`config.mk`:
```
export PLATFORM = asap7
export DESIGN_NAME = lpc_mailbox_regs
export DESIGN_NICKNAME = d
export VERILOG_FILES = /design/src/rtl/lpc_mailbox_regs.sv
export SDC_FILE = /design/constraint.sdc
export NUM_CORES = 1
export LEC_CHECK = 0
export BUFFER_PORTS_ARGS = -buffer_cell BUFx2_ASAP7_75t_R
export CORE_ASPECT_RATIO = 0.5
export CORE_MARGIN = 3
export CORE_UTILIZATION = 39
export CORNER = BC
export DETAILED_ROUTE_END_ITERATION = 8
export PLACE_DENSITY = 0.68
export SLEW_MARGIN = 20
export SYNTH_ARGS = -nofsm -noshare
export SYNTH_HDL_FRONTEND = slang
export SYNTH_SLANG_ARGS = --single-unit
```
`constraint.sdc`:
```
# times in ps, capacitances in fF
create_clock -name clk_i -period 510 [get_ports clk_i]
set_clock_uncertainty 5 [all_clocks]
set_input_delay 25.5 -clock clk_i [delete_from_list [all_inputs] [get_ports clk_i]]
set_output_delay 25.5 -clock clk_i [all_outputs]
set_load 1 [all_outputs]
```
`src/rtl/lpc_mailbox_regs.sv`:
```
// LPC I/O mailbox: 8-byte register window bridging host reads/writes
// to a host->device TX byte FIFO and a device->host RX byte FIFO.
module lpc_mailbox_regs #(
    parameter logic [15:0] BASE_ADDR  = 16'h0F00,
    parameter int          FIFO_DEPTH = 4
) (
    input  logic        clk_i,
    input  logic        rst_i,
    input  logic [15:0] lpc_addr_i,
    input  logic [7:0]  lpc_wdata_i,
    input  logic        lpc_data_wr_i,
    output logic        lpc_wr_done_o,
    input  logic        lpc_data_req_i,
    output logic [7:0]  lpc_rdata_o,
    output logic        lpc_data_rd_o,
    output logic [3:0]  irq_num_o,
    output logic        interrupt_o,
    output logic [7:0]  tx_data_o,
    output logic        tx_valid_o,
    input  logic        tx_ready_i,
    input  logic [7:0]  rx_data_i,
    input  logic        rx_valid_i,
    output logic        rx_ready_o
);

    localparam int AW = $clog2(FIFO_DEPTH);
    localparam int CW = AW + 1;

    localparam logic [1:0] W_IDLE = 2'd0;
    localparam logic [1:0] W_ACK  = 2'd1;
    localparam logic [1:0] W_WAIT = 2'd2;

    // R_FETCH gives the one extra cycle between request rise and valid data
    localparam logic [1:0] R_IDLE  = 2'd0;
    localparam logic [1:0] R_FETCH = 2'd1;
    localparam logic [1:0] R_VALID = 2'd2;
    localparam logic [1:0] R_DONE  = 2'd3;

    logic [1:0]  wst_q, wst_d;
    logic [1:0]  rst_q, rst_d;
    logic        req_prev_q;
    logic [15:0] raddr_q, raddr_d;
    logic [7:0]  rdata_q, rdata_d;
    logic        rd_empty_q, rd_empty_d;
    logic [4:0]  ctrl_q, ctrl_d;
    logic [7:0]  scratch_q, scratch_d;
    logic        tx_ovf_q, tx_ovf_d;
    logic        rx_unf_q, rx_unf_d;
    logic [3:0]  irq_num_q, irq_num_d;
    logic        int_q, int_d;

    logic [7:0]  tx_mem_q [FIFO_DEPTH];
    logic [7:0]  tx_mem_d [FIFO_DEPTH];
    logic [AW-1:0] tx_wp_q, tx_wp_d, tx_rp_q, tx_rp_d;
    logic [CW-1:0] tx_cnt_q, tx_cnt_d;

    logic [7:0]  rx_mem_q [FIFO_DEPTH];
    logic [7:0]  rx_mem_d [FIFO_DEPTH];
    logic [AW-1:0] rx_wp_q, rx_wp_d, rx_rp_q, rx_rp_d;
    logic [CW-1:0] rx_cnt_q, rx_cnt_d;

    logic tx_full, tx_empty, rx_full, rx_empty;
    logic wr_fire, w_hit, r_hit, r_is_data, rd_commit;
    logic tx_push, tx_pop, rx_push, rx_pop;
    logic ovf_set, unf_set;
    logic [2:0] w_off;
    logic [7:0] status;

    assign tx_full  = (tx_cnt_q == CW'(FIFO_DEPTH));
    assign tx_empty = (tx_cnt_q == '0);
    assign rx_full  = (rx_cnt_q == CW'(FIFO_DEPTH));
    assign rx_empty = (rx_cnt_q == '0);

    assign w_hit = (lpc_addr_i[15:3] == BASE_ADDR[15:3]);
    assign w_off = lpc_addr_i[2:0];
    assign r_hit = (raddr_q[15:3] == BASE_ADDR[15:3]);
    assign r_is_data = r_hit && (raddr_q[2:0] == 3'd0);

    assign wr_fire   = (wst_q == W_IDLE) && lpc_data_wr_i;
    assign tx_push   = wr_fire && w_hit && (w_off == 3'd0) && !tx_full;
    assign ovf_set   = wr_fire && w_hit && (w_off == 3'd0) && tx_full;
    assign tx_pop    = !tx_empty && tx_ready_i;
    assign rx_push   = rx_valid_i && !rx_full;
    assign rd_commit = (rst_q == R_VALID) && !lpc_data_req_i;
    assign rx_pop    = rd_commit && r_is_data && !rd_empty_q;
    assign unf_set   = rd_commit && r_is_data && rd_empty_q;

    assign status = {4'b0, rx_unf_q, tx_ovf_q, tx_full, !rx_empty};

    always_comb begin
        wst_d     = wst_q;
        ctrl_d    = ctrl_q;
        scratch_d = scratch_q;
        tx_ovf_d  = tx_ovf_q;
        rx_unf_d  = rx_unf_q;
        case (wst_q)
            W_IDLE: begin
                if (lpc_data_wr_i) begin
                    wst_d = W_ACK;
                    if (w_hit) begin
                        case (w_off)
                            3'd1: begin
                                if (lpc_wdata_i[2]) tx_ovf_d = 1'b0;
                                if (lpc_wdata_i[3]) rx_unf_d = 1'b0;
                            end
                            3'd2:    ctrl_d    = lpc_wdata_i[4:0];
                            3'd3:    scratch_d = lpc_wdata_i;
                            default: ;
                        endcase
                    end
                end
            end
            W_ACK:   wst_d = W_WAIT;
            W_WAIT:  if (!lpc_data_wr_i) wst_d = W_IDLE;
            default: wst_d = W_IDLE;
        endcase
        // a new error event wins over a simultaneous W1C
        if (ovf_set) tx_ovf_d = 1'b1;
        if (unf_set) rx_unf_d = 1'b1;
    end

    always_comb begin
        rst_d      = rst_q;
        raddr_d    = raddr_q;
        rdata_d    = rdata_q;
        rd_empty_d = rd_empty_q;
        case (rst_q)
            R_IDLE: begin
                if (lpc_data_req_i && !req_prev_q) begin
                    raddr_d = lpc_addr_i;
                    rst_d   = R_FETCH;
                end
            end
            R_FETCH: begin
                rst_d      = R_VALID;
                rd_empty_d = rx_empty;
                if (!r_hit) begin
                    rdata_d = 8'hFF;
                end else begin
                    case (raddr_q[2:0])
                        3'd0:    rdata_d = rx_empty ? 8'h00 : rx_mem_q[rx_rp_q];
                        3'd1:    rdata_d = status;
                        3'd2:    rdata_d = {3'b0, ctrl_q};
                        3'd3:    rdata_d = scratch_q;
                        default: rdata_d = 8'hFF;
                    endcase
                end
            end
            R_VALID: if (!lpc_data_req_i) rst_d = R_DONE;
            default: rst_d = R_IDLE;
        endcase
    end

    always_comb begin
        tx_mem_d = tx_mem_q;
        tx_wp_d  = tx_wp_q;
        tx_rp_d  = tx_rp_q;
        if (tx_push) begin
            tx_mem_d[tx_wp_q] = lpc_wdata_i;
            tx_wp_d = tx_wp_q + AW'(1);
        end
        if (tx_pop) tx_rp_d = tx_rp_q + AW'(1);
        tx_cnt_d = tx_cnt_q + CW'(tx_push) - CW'(tx_pop);

        rx_mem_d = rx_mem_q;
        rx_wp_d  = rx_wp_q;
        rx_rp_d  = rx_rp_q;
        if (rx_push) begin
            rx_mem_d[rx_wp_q] = rx_data_i;
            rx_wp_d = rx_wp_q + AW'(1);
        end
        if (rx_pop) rx_rp_d = rx_rp_q + AW'(1);
        rx_cnt_d = rx_cnt_q + CW'(rx_push) - CW'(rx_pop);

        irq_num_d = ctrl_q[3:0];
        int_d     = ctrl_q[4] && !rx_empty;
    end

    always_ff @(posedge clk_i or posedge rst_i) begin
        if (rst_i) begin
            wst_q      <= W_IDLE;
            rst_q      <= R_IDLE;
            req_prev_q <= 1'b0;
            raddr_q    <= '0;
            rdata_q    <= 8'hFF;
            rd_empty_q <= 1'b0;
            ctrl_q     <= '0;
            scratch_q  <= '0;
            tx_ovf_q   <= 1'b0;
            rx_unf_q   <= 1'b0;
            irq_num_q  <= '0;
            int_q      <= 1'b0;
            tx_wp_q    <= '0;
            tx_rp_q    <= '0;
            tx_cnt_q   <= '0;
            rx_wp_q    <= '0;
            rx_rp_q    <= '0;
            rx_cnt_q   <= '0;
            for (int i = 0; i < FIFO_DEPTH; i++) begin
                tx_mem_q[i] <= '0;
                rx_mem_q[i] <= '0;
            end
        end else begin
            wst_q      <= wst_d;
            rst_q      <= rst_d;
            req_prev_q <= lpc_data_req_i;
            raddr_q    <= raddr_d;
            rdata_q    <= rdata_d;
            rd_empty_q <= rd_empty_d;
            ctrl_q     <= ctrl_d;
            scratch_q  <= scratch_d;
            tx_ovf_q   <= tx_ovf_d;
            rx_unf_q   <= rx_unf_d;
            irq_num_q  <= irq_num_d;
            int_q      <= int_d;
            tx_wp_q    <= tx_wp_d;
            tx_rp_q    <= tx_rp_d;
            tx_cnt_q   <= tx_cnt_d;
            rx_wp_q    <= rx_wp_d;
            rx_rp_q    <= rx_rp_d;
            rx_cnt_q   <= rx_cnt_d;
            tx_mem_q   <= tx_mem_d;
            rx_mem_q   <= rx_mem_d;
        end
    end

    assign lpc_wr_done_o = (wst_q == W_ACK);
    assign lpc_data_rd_o = (rst_q == R_VALID);
    assign lpc_rdata_o   = rdata_q;
    assign irq_num_o     = irq_num_q;
    assign interrupt_o   = int_q;
    assign tx_data_o     = tx_mem_q[tx_rp_q];
    assign tx_valid_o    = !tx_empty;
    assign rx_ready_o    = !rx_full;

endmodule

```
==> results.cfg, run 1 <==
[run_status]
outcome = complete, no violations

[layout]
drive_above_1_share_pct = 37.1
nets = 947
fin_util_pct = 49.8
fillers = 1187
seqCellArea_um2 = 48.5
insertedDiodeCount = 0
multi_input_comb_area_um2 = 39.5
area_growth_syn_to_layout_pct = 24.1

[logic_synthesis]
ys_top_cells_by_count = DFFASRHQNx1 (128), NAND2x1 (124), OA21x2 (102)
yosysSeqAreaShare_pct = 50.7
yosysUniqueCellTypes = 30
synth-main-ff-cell = DFFASRHQNx1
yosysTopAreaCell = DFFASRHQNx1
synth_top_area_share_pct = 50.7
syn-cell-area_um2 = 95.7
synth.area.top_cells = DFFASRHQNx1 (51%), NAND2x1 (11%), OA21x2 (11%)
syn_area_per_cell_um2 = 0.148
yosysMostFrequentCell = DFFASRHQNx1
ys_warn_count = 1
synth_seq_cells = 128
ys_async_sr_fraction_pct = 100
syn_inst = 647

[die]
num_rows = 40
die_h_um = 17.1
io_pins = 63
start_util_pct = 40.1
die_w_um = 28.2
fp.dieArea_um2 = 481
core_um2 = 239

[route]
route.m3.wl_um = 974
wirelength_mm = 1.98
num_vias = 6602
drt_first_pass_iters = 4
vias_per_cell = 6.61
final_antenna_net_count = 0
drc = 0
wl_m4_um = 144
drt_iter0_drc = 212
post_drt_wl_per_cell_um = 1.99
wl_m2_um = 744

[clocking]
cts_num_sinks = 128
clk_pin_slew_ps = 10
cts-htree-levels = 4
clockRootBuffer = BUFx8
postCtsSetupRepairBufs = 0
clk_latency_ps = 60
cts_tree = done
postCtsResizedCells = 0
cts_buffers = 17
clockBufferDepth = 2
holdBufCountCts = 88

[setup_path]
cp.arrival_ps = 273
cp-start-kind = flip-flop
crit_path_max_fanout = 33
crit_path_end_kind = output pin
path_class = reg2out
worstPathRequired_ps = 480

[pwr]
power_switching_uw = 530
intPower_uw = 1210
comb_power_share_pct = 31.3
clock_power_share_pct = 33.1
cellLeakagePower_uw = 0.0673
peakVddDrop_mv = 4.59
p_seq_share_pct = 35.5
switching_share_pct = 30.5
power_density_mw_per_mm2 = 14600

[place]
place_hpwl_mm = 1.35
routabilityCongestion = 0.536
port_buffers = 62

[global_route]
grt_pass1_vias = 6149
grt_use_total_pct = 5.14
grt_pass1_wl_mm = 3.18
grt_max_degree = 49
gr-total-overflow = 0

[sta]
rsz0062_at_grt = false
hold_viol_final = 0
max_freq_ghz = 3.30
fin_crit_ps = 303
finalSetupViolCount = 0
finalCritPeriodShare_pct = 59.5
tightest_slew_ps = 213
drv_slew = 0
tns_ps = 0
max_slew_margin_pct = 33.3

[job]
max_cap_viol_count = 0

[hold_path]
hold_path.class = in2reg
-- per-layer routing --
layer  up-vias  GRT usage [%]
M2        3679           11.1
M5           2           2.25
M4          82           1.47
M1        2500              -
M6           0              0
M3         339           10.2
M7           -              0
-- flip-flops by register name, summed over array words and instances (netlist names) --
signal	cells
ctrl_q	5
interrupt_o	1
irq_num_o	4
lpc_rdata_o	8
raddr_q	16
rd_empty_q	1
req_prev_q	1
rst_q	2
rx_cnt_q	3
rx_mem_q	32
rx_rp_q	2
rx_unf_q	1
rx_wp_q	2
scratch_q	8
tx_cnt_q	3
tx_mem_q	32
tx_ovf_q	1
tx_rp_q	2
tx_wp_q	2
wst_q	2
-- cells in the final DEF, fill, tap and decap left out, drive strengths merged --
cell type and n:
AO21 39, NOR3 1, XOR2 2, AND3 14, OR3 9, NOR2 16, AND4 5, OR2 3
OAI21 7, OR5 6, NAND3 2, DFFASRHQN 128, TIEHI 128, OR4 7, FA 2, NAND2 125
AO32 4, AOI21 3, BUF 179, OA31 1, AND2 11, OAI22 3, OA211 22, INV 87
OA21 102, XNOR2 13
-- worst paths after layout --
| kind | from | endpoint | slack (ps) | cells past startpoint |
|---|---|---|---|---|
| max | tx_rp_q[1]$_DFFE_PP0P_ | tx_data_o[2] | 207 | 3 |
| min | rx_data_i[2] | rx_mem_q[26]$_DFFE_PP0P_ | 3 | 4 |
| max reg2reg | raddr_q[0]$_DFFE_PP0P_ | rx_cnt_q[2]$_DFF_PP0_ | 217 | 8 |
| min reg2reg | rx_unf_q$_DFFE_PP0P_ | rx_unf_q$_DFFE_PP0P_ | 34 | 1 |
| max in group asynchronous | rst_i | lpc_rdata_o[3]$_DFFE_PP1P_ | 383 | 7 |
| min in group asynchronous | rst_i | tx_rp_q[0]$_DFFE_PP0P_ | 13 | 6 |
-- power groups by stage --
stage | Combinational (uW) | Sequential [uW] | Clock (uW)
2_1_floorplan | 484 | 580 | 0
3_3_place_gp | 505 | 622 | 0
3_5_place_dp | 512 | 623 | 0
4_1_cts | 546 | 617 | 581
5_1_grt | 574 | 625 | 596
6_report | 544 | 617 | 576
-- logic make-up after synthesis --
| family | after synthesis | synth area share [%] |
|---|---|---|
| and+or+nand+nor | 199 | 18.8 |
| AOI/OAI and AO/OA | 181 | 19.5 |
| DFF | 128 | 50.7 |
| buffers and inverters | 121 | 7.95 |
| xor gates and xnor gates | 15 | 2.51 |
| adders and majority gates | 2 | 0.427 |
| other | 1 | 0.0457 |
-- cell type report --
class | count | share of cell area, %
tap | 80 | 1.96
timing repair buffer | 154 | 9.89
clock buffer | 25 | 5.85
tie | 128 | 4.72
multi-input combinational | 397 | 33.3
sequential | 128 | 40.9
inverter | 81 | 3.01
clock inverter | 6 | 0.418
-- through the flow --
stage / worst slack [ps] / cells / cell area (um^2) / total power, uW / hold slack, ps
2_1_floorplan: 138 / 774 / 101 / 1060 / 10.5
3_3_place_gp: 230 / 877 / 104 / 1130 / 24.8
3_5_place_dp: 226 / 879 / 105 / 1140 / 25.1
4_1_cts: 210 / 998 / 119 / 1740 / 0.285
5_1_grt: 196 / 999 / 119 / 1790 / 0.486
6_report: 207 / 999 / 119 / 1740 / 3.14
-- critical path, stage by stage, from the launching register on --
cell and delay (ps):
DFFASRHQNx1 116, OA211x2 53, AO21x1 17, BUFx2 15
Note: power is estimated with default switching activity, not from simulation.
==> run 2, diff against run 1 <==
==> constraint.sdc (replaced) <==
# times in ps, capacitances in fF
create_clock -name clk_i -period 300 [get_ports clk_i]
set_clock_uncertainty 5 [all_clocks]
set_input_delay 15 -clock clk_i [delete_from_list [all_inputs] [get_ports clk_i]]
set_output_delay 15 -clock clk_i [all_outputs]
set_load 1 [all_outputs]
==> run 2 against run 1 <==
  * Global-route usage increased by 0.069 points
  * Sequential power grew 60%
  * Critical path depth grew 5
  * Design area up 3.5%
  * Flip-flop and latch count stayed put
  * Via count up 3.5%
  * Clock power is 84% higher
  * First-iteration DRC count is 19% lower
  * Worst hold slack better by 0.26 ps
  * Power is 78% higher
  * Sequential share of layout area down 1.4 points
==> results.cfg, run 2 (synthesis gave the netlist of run 1 again) <==
[route]
routed.top_layer = M5
wl_m2_um = 755
final_antenna_net_count = 0
drc = 0
drt_iter0_drc = 171
post_drt_wl_per_cell_um = 1.94
wirelength_mm = 2.05
wl_m4_um = 141
num_vias = 6836
route.m3.wl_mm = 1.04
vias_per_cell = 6.50
drt_first_pass_iters = 3

[clocking]
cts_tree = done
cts_buffers = 17
clk_pin_slew_ps = 10
clk_latency_ps = 60
postCtsSetupRepairBufs = 0
clockBufferDepth = 2
cts_num_sinks = 128
clockRootBuffer = BUFx8
cts-htree-levels = 4

[setup_path]
timing.rr.start = tx_cnt_q[1]$_DFF_PP0_
crit_path_max_fanout = 5
cp.arrival_ps = 305
worstPathRequired_ps = 339
path_class = reg2reg
r2r_end = tx_cnt_q[2]$_DFF_PP0_
crit_path_end_kind = flip-flop
ff2ff_path_depth = 8
regToRegSetupSlack_ps = 34
cp-start-kind = flip-flop

[sta]
max_freq_ghz = 3.76
hold_viol_final = 0
tightest_slew_ps = 112
max_slew_margin_pct = 65.1
fin_crit_ps = 266
finalSetupViolCount = 0
hold_slack_ps = 3.39
tns_ps = 0
finalCritPeriodShare_pct = 88.7
drv_slew = 0
rsz0062_at_grt = false

[layout]
final_common_cell = BUFx2
insertedDiodeCount = 0
fillers = 1131
nets = 999
fin_util_pct = 51.5
drive_above_1_share_pct = 40.5
final_cell_mix = BUFx2 (192), DFFASRHQNx1 (128), TIEHIx1 (128)
area_growth_syn_to_layout_pct = 28.4
reg.largest.list = rx_mem_q x32, tx_mem_q x32, raddr_q x16
layout.cells.non_filler = 1052

[hold_path]
hold_start = lpc_addr_i[11]
hold_path.class = in2reg
hold_end = raddr_q[11]$_DFFE_PP0P_
whs_path_depth = 5

[die]
die_h_um = 17.1
fp.dieArea_um2 = 481
start_util_pct = 40.1
die_w_um = 28.2
core_um2 = 239
io_pins = 63
num_rows = 40

[pwr]
power_density_mw_per_mm2 = 25100
peakVddDrop_mv = 7.46
finalPower_uw = 3090
cellLeakagePower_uw = 0.0711

[global_route]
grt_use_total_pct = 5.21
grt_pass1_vias = 6346
gr-total-overflow = 0
grt_max_degree = 42
grt_pass1_wl_mm = 3.22

[place]
port_buffers = 62
place_inst = 891
place_hpwl_mm = 1.35
routabilityCongestion = 0.540

[run_status]
outcome = complete, no violations

[job]
max_cap_viol_count = 0
run 2: cell types whose count changed in the layout (fill, tap and decap cells not counted), moves of 2 or more:
cell	change
BUFx2	+41
BUFx12	+5
INVx3	-2
INVx4	-2
BUFx8	-2
BUFx16f	-2
BUFx3	+14
run 2: critical path, cell delays in order (launching register included):
cell	delay, ps
DFFASRHQNx1	51
AND2x2	26
AO21x1	23
OR3x1	37
XOR2x2	31
NOR2x1	9
FAx1	19
XNOR2x2	28
XNOR2x2	20
run 2: per-stage QoR:
stage                     cell area [um^2]  setup WS [ps]
final                                  123           33.9
after global routing                   123           27.7
after CTS                              123           35.4
after detailed placement               105           34.3
after global placement                 105           39.0
after floorplan                        101           47.0
run 2: metal layers:
layer,vias up,global-route usage [%]
M7,-,0
M1,2605,-
M4,78,1.39
M6,0,0
M3,313,10.8
M2,3840,10.8
M5,0,2.25
run 2: where the power goes:
group / total [uW] / switching (uW) / internal (uW)
logic: 1040 / 462 / 579
clock network: 1060 / 312 / 747
registers: 985 / 142 / 843
total: 3090 / 916 / 2170
run 2: what timing repair did:
item                                   CTS  global route
gates resized for setup                  0             0
hold buffers                           129             0
endpoints found under the hold margin  147             0
run 2: cell type report:
cell class / instances / area, um^2 / area share (%)
inverter: 81 / 3.57 / 2.91
multi-input combinational: 397 / 39.5 / 32.2
tie: 128 / 5.60 / 4.56
tap: 80 / 2.33 / 1.90
clock inverter: 3 / 0.277 / 0.225
timing repair buffer: 206 / 15.2 / 12.4
sequential: 128 / 48.5 / 39.5
clock buffer: 29 / 7.83 / 6.37
run 2: how the worst max path moves through the flow:
stage | slack (ps) | start | cells past startpoint | endpoint
floorplan | 47 | tx_cnt_q[1]$_DFF_PP0_ | 8 | tx_cnt_q[2]$_DFF_PP0_
global placement | 39 | lpc_addr_i[6] | 9 | tx_cnt_q[2]$_DFF_PP0_
detailed placement | 34 | lpc_addr_i[6] | 9 | tx_cnt_q[2]$_DFF_PP0_
CTS | 35 | tx_cnt_q[1]$_DFF_PP0_ | 8 | tx_cnt_q[2]$_DFF_PP0_
global route | 28 | tx_cnt_q[1]$_DFF_PP0_ | 8 | tx_cnt_q[2]$_DFF_PP0_
finish | 34 | tx_cnt_q[1]$_DFF_PP0_ | 8 | tx_cnt_q[2]$_DFF_PP0_
==> run 3, diff against run 2 <==
--- a/config.mk
+++ b/config.mk
@@ -6,6 +6,7 @@
 export NUM_CORES = 1
 export LEC_CHECK = 0
 export BUFFER_PORTS_ARGS = -buffer_cell BUFx2_ASAP7_75t_R
+export CAP_MARGIN = 20
 export CORE_ASPECT_RATIO = 0.5
 export CORE_MARGIN = 3
 export CORE_UTILIZATION = 39
==> constraint.sdc (replaced) <==
# times in ps, capacitances in fF
create_clock -name clk_i -period 300 [get_ports clk_i]
set_clock_uncertainty 5 [all_clocks]
set_input_delay 45 -clock clk_i [delete_from_list [all_inputs] [get_ports clk_i]]
set_output_delay 45 -clock clk_i [all_outputs]
set_load 1 [all_outputs]
==> run 3 against run 2 <==
  * Power decreased by 6.9%
  * Via count decreased by 7.2%
  * Maximum frequency decreased by 6.2%
==> results.cfg, run 3 (synthesis gave the netlist of run 1 again) <==
[clocking]
clockRootBuffer = BUFx8
cts_num_sinks = 128
clk_latency_ps = 59
cts-htree-levels = 4
cts_buffers = 17
postCtsSetupRepairBufs = 0
clk_pin_slew_ps = 11
cts_tree = done
clockBufferDepth = 2

[sta]
rsz0062_at_grt = false
final.setup.worst_slack_ps = 16.5
hold_viol_final = 0
finalCritPeriodShare_pct = 94.5
max_freq_ghz = 3.53
tns_ps = 0
tightest_slew_ps = 157
finalSetupViolCount = 0
hold_slack_ps = 1.93
drv_slew = 0
fin_crit_ps = 284
max_slew_margin_pct = 50.8

[layout]
final_cell_mix = DFFASRHQNx1 (128), TIEHIx1 (128), NAND2x1 (124)
insertedDiodeCount = 0
final_area_um2 = 115
drive_above_1_share_pct = 33.8
reg.largest.list = rx_mem_q x32, tx_mem_q x32, raddr_q x16
nets = 902
area_growth_syn_to_layout_pct = 20.1

[global_route]
gr-total-overflow = 0
grt_max_degree = 50
grt_use_total_pct = 4.90
grt_pass1_wl_mm = 3.04
grt_pass1_vias = 5930

[route]
drc = 0
wirelength_mm = 1.92
drt_first_pass_iters = 4
vias_per_cell = 6.66
drt_iter0_drc = 169
num_vias = 6346
final_antenna_net_count = 0
post_drt_wl_per_cell_um = 2.01

[die]
num_rows = 40
die_w_um = 28.2
fp.dieArea_um2 = 481
io_pins = 63
start_util_pct = 40.1
core_um2 = 239
die_h_um = 17.1

[job]
max_cap_viol_count = 0

[setup_path]
crit_buf_inv = 2
crit_path_end_kind = output pin
path_class = reg2out
cpMaxStageDelayCell = DFFASRHQNx1
crit_path_max_incr_delay_ps = 68
cp.depth = 4
cp.arrival_ps = 234
crit_path_max_fanout = 10
ff2ff_path_depth = 8
critical-path-top-delay-family = flip-flops
cp-start-kind = flip-flop
worstPathRequired_ps = 250
path_cells = INVx1 > OA211x2 > AO21x1 > BUFx2

[place]
placed_area_um2 = 106
routabilityCongestion = 0.546
port_buffers = 62
place_hpwl_mm = 1.37
dp_slack_ps = 32.2

[pwr]
peakVddDrop_mv = 8.58
cellLeakagePower_uw = 0.0656
power_density_mw_per_mm2 = 25000

[hold_path]
hold_path.class = in2reg
whs_path_depth = 2

[run_status]
outcome = complete, no violations
run 3: cell types whose count changed in the layout (fill, tap and decap cells not counted):
cell | previous run | this run
BUFx12 | 9 | 4
BUFx2 | 192 | 92
BUFx3 | 15 | 20
BUFx6f | 0 | 1
INVx3 | 1 | 4
INVx4 | 2 | 0
INVx5 | 1 | 0
run 3: repair_timing:
action | CTS | global route
endpoints found under the setup margin | 0 | 0
gates resized for setup | 0 | 0
endpoints found under the hold margin | 48 | 5
hold buffers | 24 | 2
run 3: worst reg2reg max path, stage by stage, from the launching register on:
cell	delay, ps
DFFASRHQNx1	43
AND4x1	24
AND3x1	22
AND3x1	31
AND3x1	28
AND2x2	20
FAx1	16
XOR2x2	28
XNOR2x2	20
run 3: path summary, 6_finish.rpt:
check	end	startpoint	slack, ps
max in group asynchronous	rd_empty_q$_DFFE_PP0P_	rst_i	175
worst max register to register	rx_cnt_q[2]$_DFF_PP0_	raddr_q[5]$_DFFE_PP0P_	47
worst min-delay path	raddr_q[0]$_DFFE_PP0P_	lpc_addr_i[0]	2
worst max-delay path	tx_data_o[2]	tx_rp_q[0]$_DFFE_PP0P_	16
worst min register to register	rx_unf_q$_DFFE_PP0P_	rx_unf_q$_DFFE_PP0P_	34
min in group asynchronous	wst_q[1]$_DFFE_PP0P_	rst_i	7
run 3: per-stage QoR:
| stage | std cells | power (uW) | util [%] |
|---|---|---|---|
| 4_1_cts | 951 | 2890 | 48.1 |
| 3_5_place_dp | 897 | 1940 | 44.4 |
| 6_report | 953 | 2870 | 48.2 |
| 2_1_floorplan | 774 | 1800 | - |
| 5_1_grt | 953 | 2970 | 48.2 |
| 3_3_place_gp | 897 | 1930 | 44.4 |
run 3: layer usage:
| layer | vias up | GRT usage, % | wire length [um] |
|---|---|---|---|
| M3 | 308 | 9.70 | 937 |
| M4 | 74 | 1.45 | 139 |
| M2 | 3555 | 10.6 | 727 |
| M5 | 0 | 2.16 | 113 |
| M6 | 0 | 0 | 0 |
| M7 | - | 0 | 0 |
| M1 | 2409 | - | - |
run 3: power by group:
| group | internal, uW | leakage (uW) | switching, uW |
|---|---|---|---|
| clock | 647 | 0.00691 | 292 |
| sequential | 843 | 0.0162 | 143 |
| combinational | 514 | 0.0425 | 435 |
| total | 2000 | 0.0656 | 870 |
run 3: cell type report:
cell class                 instances  area [um^2]
inverter                          81         3.57
clock buffer                      27         6.88
timing repair buffer             109         8.31
multi-input combinational        397         39.5
tie                              128         5.60
tap                               80         2.33
clock inverter                     3        0.219
fill                            1178          124
sequential                       128         48.5
